$ cat src/rtl/spm_mem_ctrl.sv
// MEM-stage controller for scratch-pad port B: word accesses, sub-word load
// extension, read-modify-write for byte/halfword stores, misalignment detection.
module spm_mem_ctrl (
   input  logic        clk,
   input  logic        reset,
   input  logic        req_en,
   input  logic [3:0]  mem_op,
   input  logic [31:0] addr,
   input  logic [31:0] wr_data,
   output logic [31:0] rd_data,
   output logic        stall,
   output logic        miss_align,
   output logic [11:0] spm_addr,
   output logic        spm_as_,
   output logic        spm_rw,
   output logic [31:0] spm_wr_data,
   input  logic [31:0] spm_rd_data
);

   localparam logic       SPM_READ  = 1'b1;
   localparam logic       SPM_WRITE = 1'b0;
   localparam logic [3:0] OP_LW  = 4'd1;
   localparam logic [3:0] OP_LH  = 4'd2;
   localparam logic [3:0] OP_LHU = 4'd3;
   localparam logic [3:0] OP_LB  = 4'd4;
   localparam logic [3:0] OP_LBU = 4'd5;
   localparam logic [3:0] OP_SW  = 4'd6;
   localparam logic [3:0] OP_SH  = 4'd7;
   localparam logic [3:0] OP_SB  = 4'd8;

   typedef enum logic [1:0] {
      IDLE        = 2'd0,
      LOAD_WAIT   = 2'd1,
      STORE_MERGE = 2'd2
   } state_t;

   state_t      state_q, state_d;
   logic [3:0]  op_q, op_d;
   logic [13:0] addr_q, addr_d;
   logic [15:0] wdata_q, wdata_d;

   // Address bits above the SPM window are intentionally ignored.
   logic unused_addr_s;
   assign unused_addr_s = ^{addr[31:14], wr_data[31:16]};

   function automatic logic is_misaligned(input logic [3:0] op, input logic [1:0] lane);
      case (op)
         OP_LW, OP_SW:         is_misaligned = (lane != 2'd0);
         OP_LH, OP_LHU, OP_SH: is_misaligned = lane[0];
         default:              is_misaligned = 1'b0;
      endcase
   endfunction

   function automatic logic [31:0] load_extend(input logic [3:0] op, input logic [1:0] lane,
                                               input logic [31:0] word);
      logic [31:0] shifted;
      shifted = word >> {lane, 3'b000};
      case (op)
         OP_LW:   load_extend = word;
         OP_LH:   load_extend = {{16{shifted[15]}}, shifted[15:0]};
         OP_LHU:  load_extend = {16'h0000, shifted[15:0]};
         OP_LB:   load_extend = {{24{shifted[7]}}, shifted[7:0]};
         OP_LBU:  load_extend = {24'h000000, shifted[7:0]};
         default: load_extend = 32'h0000_0000;
      endcase
   endfunction

   function automatic logic [31:0] merge_lane(input logic [3:0] op, input logic [1:0] lane,
                                              input logic [31:0] old_word, input logic [15:0] data);
      logic [31:0] base_mask;
      logic [31:0] lane_mask;
      if (op == OP_SH) begin
         base_mask = 32'h0000_FFFF;
      end else begin
         base_mask = 32'h0000_00FF;
      end
      lane_mask  = base_mask << {lane, 3'b000};
      merge_lane = (old_word & ~lane_mask) |
                   (({16'h0000, data} & base_mask) << {lane, 3'b000});
   endfunction

   // State register and request latch.
   always_ff @(posedge clk or negedge reset) begin
      if (!reset) begin
         state_q <= IDLE;
         op_q    <= 4'd0;
         addr_q  <= 14'd0;
         wdata_q <= 16'd0;
      end else begin
         state_q <= state_d;
         op_q    <= op_d;
         addr_q  <= addr_d;
         wdata_q <= wdata_d;
      end
   end

   // Next-state, request capture and all SPM/pipeline outputs.
   always_comb begin
      state_d     = state_q;
      op_d        = op_q;
      addr_d      = addr_q;
      wdata_d     = wdata_q;
      rd_data     = 32'h0000_0000;
      stall       = 1'b0;
      miss_align  = 1'b0;
      spm_addr    = 12'd0;
      spm_as_     = 1'b1;
      spm_rw      = SPM_READ;
      spm_wr_data = 32'h0000_0000;
      if (!reset) begin
         // Outputs held idle while reset is asserted so no stray strobe escapes.
         state_d = IDLE;
      end else begin
         case (state_q)
            IDLE: begin
               if (req_en && is_misaligned(mem_op, addr[1:0])) begin
                  miss_align = 1'b1;
               end else if (req_en) begin
                  case (mem_op)
                     OP_LW, OP_LH, OP_LHU, OP_LB, OP_LBU: begin
                        spm_as_  = 1'b0;
                        spm_addr = addr[13:2];
                        stall    = 1'b1;
                        op_d     = mem_op;
                        addr_d   = addr[13:0];
                        wdata_d  = wr_data[15:0];
                        state_d  = LOAD_WAIT;
                     end
                     OP_SW: begin
                        spm_as_     = 1'b0;
                        spm_rw      = SPM_WRITE;
                        spm_addr    = addr[13:2];
                        spm_wr_data = wr_data;
                        op_d        = mem_op;
                        addr_d      = addr[13:0];
                        wdata_d     = wr_data[15:0];
                     end
                     OP_SH, OP_SB: begin
                        spm_as_  = 1'b0;
                        spm_addr = addr[13:2];
                        stall    = 1'b1;
                        op_d     = mem_op;
                        addr_d   = addr[13:0];
                        wdata_d  = wr_data[15:0];
                        state_d  = STORE_MERGE;
                     end
                     default: begin
                        state_d = IDLE;
                     end
                  endcase
               end else begin
                  state_d = IDLE;
               end
            end
            LOAD_WAIT: begin
               rd_data = load_extend(op_q, addr_q[1:0], spm_rd_data);
               state_d = IDLE;
            end
            STORE_MERGE: begin
               spm_as_     = 1'b0;
               spm_rw      = SPM_WRITE;
               spm_addr    = addr_q[13:2];
               spm_wr_data = merge_lane(op_q, addr_q[1:0], spm_rd_data, wdata_q);
               state_d     = IDLE;
            end
            default: begin
               state_d = IDLE;
            end
         endcase
      end
   end

endmodule

$ cat config.mk
export PLATFORM = ihp-sg13g2
export DESIGN_NAME = spm_mem_ctrl
export DESIGN_NICKNAME = d
export VERILOG_FILES = /design/src/rtl/spm_mem_ctrl.sv
export SDC_FILE = /design/constraint.sdc
export NUM_CORES = 1
export LEC_CHECK = 0
export BUFFER_PORTS_ARGS = -buffer_cell sg13g2_buf_2
export CAP_MARGIN = 5
export CORE_MARGIN = 24
export CORE_UTILIZATION = 40
export CTS_CLUSTER_DIAMETER = 40
export DETAILED_ROUTE_END_ITERATION = 8
export PLACE_DENSITY = 0.68
export SLEW_MARGIN = 20
export SYNTH_ARGS = -nofsm -noshare
export SYNTH_HDL_FRONTEND = slang
export SYNTH_SLANG_ARGS = --single-unit
$ cat constraint.sdc
create_clock -name clk -period 4.58 [get_ports clk]
set_clock_uncertainty 0.15 [all_clocks]
set_input_delay 0.916 -clock clk [delete_from_list [all_inputs] [get_ports clk]]
set_output_delay 0.916 -clock clk [all_outputs]
set_load 0.05 [all_outputs]
==> flow_metrics.env, run 1 <==
export IMPL_grt_max_degree=9
export IMPL_combPwrFrac_pct=33.1
export IMPL_antenna_left=0
export IMPL_die_area_um2=31200
export IMPL_p_total_w=0.00109
export IMPL_wirelength_mm=20.8
export IMPL_crit_path_end_kind="primary output"
export IMPL_gr_total_overflow=0
export IMPL_dp_hpwl_mm=17.8
export IMPL_tns_ns=0
export IMPL_io_buffers=164
export IMPL_ctsHoldBuffers=0
export IMPL_die_h_um=177
export IMPL_maxSlewHeadroom_pct=84.6
export IMPL_drtIter0Drc=301
export IMPL_internal_power_w=0.000747
export IMPL_root_buffer="buf_4"
export IMPL_syn_to_final_growth_pct=20.2
export IMPL_hold_violations=0
export IMPL_rsz0062_at_grt="false"
export IMPL_critical_path_required_ns=3.51
export IMPL_clk_latency_ns=0.22
export IMPL_io_pins=183
export IMPL_synth_top_area_share_pct=26.7
export IMPL_final_nets=769
export IMPL_post_route_period_util_pct=76.9
export IMPL_finish_utilization_pct=49.7
export IMPL_max_slew_worst_pin_slew_ns=0.387
export IMPL_drv_slew=0
export IMPL_coreArea_um2=16000
export IMPL_antenna_found_initial=0
export IMPL_crit_chain="buf_2 -> buf_1 -> nor2b_1 -> nand2_1 -> nor2_1 -> nand2_1 -> buf_1 -> buf_1 -> buf_1 -> o21ai_1 -> buf_2"
export IMPL_drt_first_pass_iters=4
export IMPL_power_switching_w=0.000346
export IMPL_syn_inst=491
export IMPL_cts_num_sinks=36
export IMPL_preCtsSetupSlack_ns=1.05
export IMPL_cp_max_fo=8
export IMPL_clock_path_buffers=2
export IMPL_viasPerCell=6.33
export IMPL_finalSetupViolations=0
export IMPL_cap_violations=0
export IMPL_drive_gt1_share_pct=27.7
export IMPL_worstSetupPathType="in -> out"
export IMPL_pwr_share_clk_pct=13.8
export IMPL_power_density_nw_per_um2=137
export IMPL_worst_slack_ns=1.06
export IMPL_taps=0
export IMPL_grt_pass1_wl_mm=30.5
export IMPL_vias=4227
export IMPL_seq_area_frac_synth_pct=26.7
export IMPL_start_util_pct=41.4
export IMPL_swShare_pct=31.6
export IMPL_yosysTopAreaCell="dfrbpq_1"
export IMPL_critPathMaxStageDelay_ns=0.20
export IMPL_status="finished, final reports clean"
export IMPL_yosysUniqueCellTypes=36
export IMPL_ctsHtreeMaxLevel=3
export IMPL_synth_area_leaders="dfrbpq_1, mux2_1, o21ai_1"
export IMPL_grt_pass1_vias=4249
export IMPL_wl_per_cell_um=31.1
export IMPL_gp_congestion=0.611
export IMPL_fmax_mhz=284
export IMPL_placementRows=33
export IMPL_path_clk_slew_ns=0.04
export IMPL_cpMostUsedCell="buf_1"
export IMPL_ir_drop_v=0.00148
export IMPL_hp_class="reg -> reg"
export IMPL_ys_ff_latch=36
export IMPL_path_delay_family="buffers and inverters"
export IMPL_diodes=0
export IMPL_critPathLaunchType="primary input"
export IMPL_synth_warnings=1
export IMPL_drv_fanout=0
export IMPL_p_leak_nw=542
export IMPL_synth_area_um2=6620
export IMPL_critPathSlowestCell="buf_1"
export IMPL_cts_setup_buffers=0
export IMPL_synth_fp_nets=594
export IMPL_p_seq_share_pct=53.0
export IMPL_synth_area_per_cell_um2=13.5
export IMPL_drc=0
export IMPL_die_w_um=177
export IMPL_fin_crit_ns=3.52
export IMPL_arrival_ns=2.46
export IMPL_ctsResizeCount=0
export IMPL_track_usage_pct=8.75
export IMPL_path_buf_inv=6
export IMPL_cts_buffers=9
export IMPL_cts_tree="built"
export IMPL_synth_ff_type="dfrbpq_1"
-- cell type report --
class | instances | area [µm²]
Inverter | 32 | 174
Fill cell | 976 | 8030
Clock buffer | 9 | 131
Timing Repair Buffer | 214 | 1850
Sequential cell | 36 | 1760
Multi-Input combinational cell | 373 | 4010
Clock inverter | 4 | 21.8
-- power by group through the flow --
stage               Combinational [W]  Sequential (W)  Clock [W]
floorplan                    0.000294        0.000555          0
global placement             0.000344        0.000583          0
detailed placement           0.000354        0.000583          0
CTS                          0.000355        0.000579   0.000154
global route                 0.000393        0.000588   0.000164
finish                       0.000362        0.000580   0.000151
-- synthesized netlist by cell type, drive strengths merged (4+ instances only) --
library cell  count
mux2             43
dfrbpq           36
nor2b             9
a21oi            44
o21ai            56
or3               9
nand2            47
buf              50
inv              32
nand2b            6
nor4             12
nor2             39
a22oi            34
a21o             31
a221oi            5
or2               4
and3              8
nor3             14
-- metal layers --
layer / part of all wire (%) / track usage, % / vias up / wire (µm)
Metal4: 4.4 / 0.377 / 4 / 922
Metal3: 51 / 15.3 / 142 / 10500
Metal5: 0.082 / 0 / - / 17
Metal1: - / - / 2113 / -
Metal2: 45 / 19.8 / 1968 / 9350
-- stage by stage --
| step | hold slack [ns] | std cells | area [µm²] |
|---|---|---|---|
| 6_report | 0.172 | 668 | 7950 |
| 5_1_grt | 0.185 | 668 | 7950 |
| 4_1_cts | 0.172 | 668 | 7950 |
| 3_5_place_dp | 0.161 | 655 | 7800 |
| 3_3_place_gp | 0.161 | 655 | 7800 |
| 2_1_floorplan | 0.149 | 491 | 6620 |
-- layout by cell type, fill, tap and decap left out, types with 9 or more instances in the layout --
cell      count
a22oi_1      34
nor2_1       38
or3_1         9
o21ai_1      56
nand2_1      45
nor4_1       11
nor3_1       11
buf_1        50
mux2_1       42
buf_4         9
inv_1        36
buf_2       164
a21oi_1      44
dfrbpq_1     36
a21o_1       31
-- sequential cells by signal (all words and copies together) (netlist names) --
name,count
state_q,2
op_q,4
addr_q,14
wdata_q,16
-- final timing paths --
kind / cells after the start / end / slack (ns) / start
min in group asynchronous: 2 / wdata_q[0]$_DFFE_PN0P_ / 0.94 / reset
hold / removal: 1 / addr_q[11]$_DFFE_PN0P_ / 0.17 / addr_q[11]$_DFFE_PN0P_
hold reg to reg: 1 / addr_q[11]$_DFFE_PN0P_ / 0.17 / addr_q[11]$_DFFE_PN0P_
setup reg to reg: 9 / addr_q[8]$_DFFE_PN0P_ / 2.86 / state_q[0]$_DFFE_PN0P_
setup / recovery: 11 / spm_addr[8] / 1.06 / reset
max in group asynchronous: 4 / addr_q[2]$_DFFE_PN0P_ / 2.80 / reset
-- kinds of logic after synthesis --
kind of cell | share of synthesized area, %
AO/OA/AOI/OAI | 26.3
XOR/XNOR | 0.219
buffers and inverters | 12.7
flip-flops | 26.7
multiplexers | 12.4
AND/OR/NAND/NOR | 21.7
Note: power is estimated with default switching activity, not from simulation.
==> inputs of run 2 (changes only) <==
--- a/config.mk
+++ b/config.mk
@@ -11,7 +11,7 @@
 export CORE_UTILIZATION = 40
 export CTS_CLUSTER_DIAMETER = 40
 export DETAILED_ROUTE_END_ITERATION = 8
-export PLACE_DENSITY = 0.68
+export PLACE_DENSITY = 0.7
 export SLEW_MARGIN = 20
 export SYNTH_ARGS = -nofsm -noshare
 export SYNTH_HDL_FRONTEND = slang
==> constraint.sdc (replaced) <==
create_clock -name clk -period 2.9 [get_ports clk]
set_clock_uncertainty 0.15 [all_clocks]
set_input_delay 0.58 -clock clk [delete_from_list [all_inputs] [get_ports clk]]
set_output_delay 0.58 -clock clk [all_outputs]
set_load 0.05 [all_outputs]
==> run 2 against run 1 <==
Register-to-register slack got worse by 1.6 ns. Routed wire length up 0.80%. Utilization up 0.19 points. Sequential cell count stayed put. Largest power group unchanged.
==> flow_metrics.env, run 2 (synthesized netlist as in run 1, its figures left out) <==
export IMPL_wl_metal2_mm=9.38
export IMPL_coreArea_um2=16000
export IMPL_drv_slew=0
export IMPL_syn_to_final_growth_pct=20.7
export IMPL_final_area_um2=7980
export IMPL_pwr_share_clk_pct=13.6
export IMPL_nFillCells=979
export IMPL_cts_buffers=9
export IMPL_cts_num_sinks=36
export IMPL_path_clk_slew_ns=0.04
export IMPL_max_slew_worst_pin_slew_ns=0.432
export IMPL_wl_metal4_mm=1.10
export IMPL_seqCellArea_um2=1760
export IMPL_io_buffers=164
export IMPL_grt_max_degree=9
export IMPL_internal_power_w=0.00118
export IMPL_vias=4270
export IMPL_largest_reg_flops=16
export IMPL_critPathLaunchType="primary input"
export IMPL_rsz0062_at_grt="false"
export IMPL_path_delay_family="simple AND/OR/NAND/NOR gates"
export IMPL_die_area_um2=31200
export IMPL_drv_fanout=0
export IMPL_path_buf_inv=3
export IMPL_wirelength_mm=21.0
export IMPL_arrival_ns=1.84
export IMPL_drt_first_pass_iters=4
export IMPL_antenna_found_initial=0
export IMPL_gp_congestion=0.611
export IMPL_critical_path_required_ns=2.17
export IMPL_worstSetupPathType="in -> out"
export IMPL_multi_input_area_um2=4010
export IMPL_drc=0
export IMPL_critPathSlowestCell="nand2_1"
export IMPL_metal3_length_mm=10.5
export IMPL_ir_drop_v=0.00437
export IMPL_ctsHtreeMaxLevel=3
export IMPL_viasPerCell=6.35
export IMPL_post_route_period_util_pct=88.6
export IMPL_ctsResizeCount=0
export IMPL_cp_max_fo=8
export IMPL_critPathMaxStageDelay_ns=0.22
export IMPL_io_pins=183
export IMPL_start_util_pct=41.4
export IMPL_p_seq_share_pct=53.4
export IMPL_cts_setup_buffers=0
export IMPL_final_nets=773
export IMPL_clock_path_buffers=2
export IMPL_finish_utilization_pct=49.9
export IMPL_status="finished, final reports clean"
export IMPL_hold_violations=0
export IMPL_root_buffer="buf_4"
export IMPL_crit_path_end_kind="primary output"
export IMPL_antenna_left=0
export IMPL_clk_latency_ns=0.23
export IMPL_gr_total_overflow=0
export IMPL_cap_violations=0
export IMPL_drive_gt1_share_pct=27.7
export IMPL_grt_pass1_vias=4258
export IMPL_drtIter0Drc=268
export IMPL_die_w_um=177
export IMPL_track_usage_pct=8.82
export IMPL_fmax_mhz=389
export IMPL_diodes=0
export IMPL_cts_tree="built"
export IMPL_placementRows=33
export IMPL_die_h_um=177
export IMPL_regMostFlops="wdata_q"
export IMPL_ctsHoldBuffers=0
export IMPL_tns_ns=0
export IMPL_wl_per_cell_um=31.2
export IMPL_crit_chain="buf_2 -> nor2b_1 -> nand2_1 -> nor2_1 -> nand2_1 -> buf_1 -> o21ai_1 -> buf_2"
export IMPL_power_switching_w=0.000543
export IMPL_p_leak_nw=540
export IMPL_grt_pass1_wl_mm=30.6
export IMPL_finalSetupViolations=0
export IMPL_taps=0
export IMPL_power_density_nw_per_um2=216
export IMPL_final_cell_mix="buf_2, o21ai_1, buf_1"
export IMPL_top_regs="wdata_q x16, addr_q x14, op_q x4"
export IMPL_place_area_um2=7830
export IMPL_combPwrFrac_pct=33.0
export IMPL_swShare_pct=31.5
export IMPL_final_common_cell="buf_2"
export IMPL_maxSlewHeadroom_pct=82.8
export IMPL_fin_crit_ns=2.57
export IMPL_hp_class="reg -> reg"
export IMPL_dp_hpwl_mm=17.9
==> run 2: cell count changes in the layout (fill, tap and decap cells not counted) <==
cell,change
buf_1,+3
buf_2,+1
==> run 2: path summary, 6_finish.rpt <==
| path | depth (start not counted) | from | endpoint | slack [ns] |
|---|---|---|---|---|
| max | 8 | reset | spm_addr[2] | 0.33 |
| min | 1 | addr_q[11]$_DFFE_PN0P_ | addr_q[11]$_DFFE_PN0P_ | 0.17 |
| max reg2reg | 7 | state_q[0]$_DFFE_PN0P_ | wdata_q[7]$_DFFE_PN0P_ | 1.25 |
| min reg2reg | 1 | addr_q[11]$_DFFE_PN0P_ | addr_q[11]$_DFFE_PN0P_ | 0.17 |
| max in group asynchronous | 5 | reset | addr_q[4]$_DFFE_PN0P_ | 1.38 |
| min in group asynchronous | 1 | reset | addr_q[11]$_DFFE_PN0P_ | 0.43 |
==> run 2: through the flow <==
step           setup slack (ns)  instances  power, W  hold WS [ns]
6_report                  0.331        672   0.00172         0.169
5_1_grt                   0.200        672   0.00181         0.184
3_3_place_gp              0.367        659   0.00146         0.159
3_5_place_dp              0.332        659   0.00148         0.161
4_1_cts                   0.327        672   0.00172         0.172
2_1_floorplan             0.479        491   0.00134         0.149
==> run 2: power by group through the flow <==
stage                     sequential (W)  combinational (W)  clock [W]
after floorplan                 0.000877           0.000464          0
after global placement          0.000924           0.000540          0
after detailed placement        0.000927           0.000556          0
after CTS                       0.000920           0.000557   0.000239
after global routing            0.000935           0.000614   0.000256
final                           0.000921           0.000569   0.000234
==> run 2: final cells by class <==
| type | instances | share of cell area, % |
|---|---|---|
| Timing Repair Buffer | 218 | 23.6 |
| Sequential cell | 36 | 22.1 |
| Multi-Input combinational cell | 373 | 50.3 |
| Clock buffer | 9 | 1.64 |
| Inverter | 32 | 2.18 |
| Clock inverter | 4 | 0.273 |
==> run 2: layer usage <==
metal / track usage [%] / up-vias / share of wire (%)
Metal1: - / 2125 / -
Metal2: 19.9 / 1975 / 45
Metal4: 0.363 / 4 / 5.2
Metal5: 0 / - / 0.072
Metal3: 15.5 / 166 / 50
==> run 2: worst register-to-register path: cells and delay by family (launching register included) <==
family | cells | stage delay, ns
mux | 1 | 0.18
flops | 1 | 0.21
simple gates | 4 | 0.60
buf+inv | 2 | 0.39
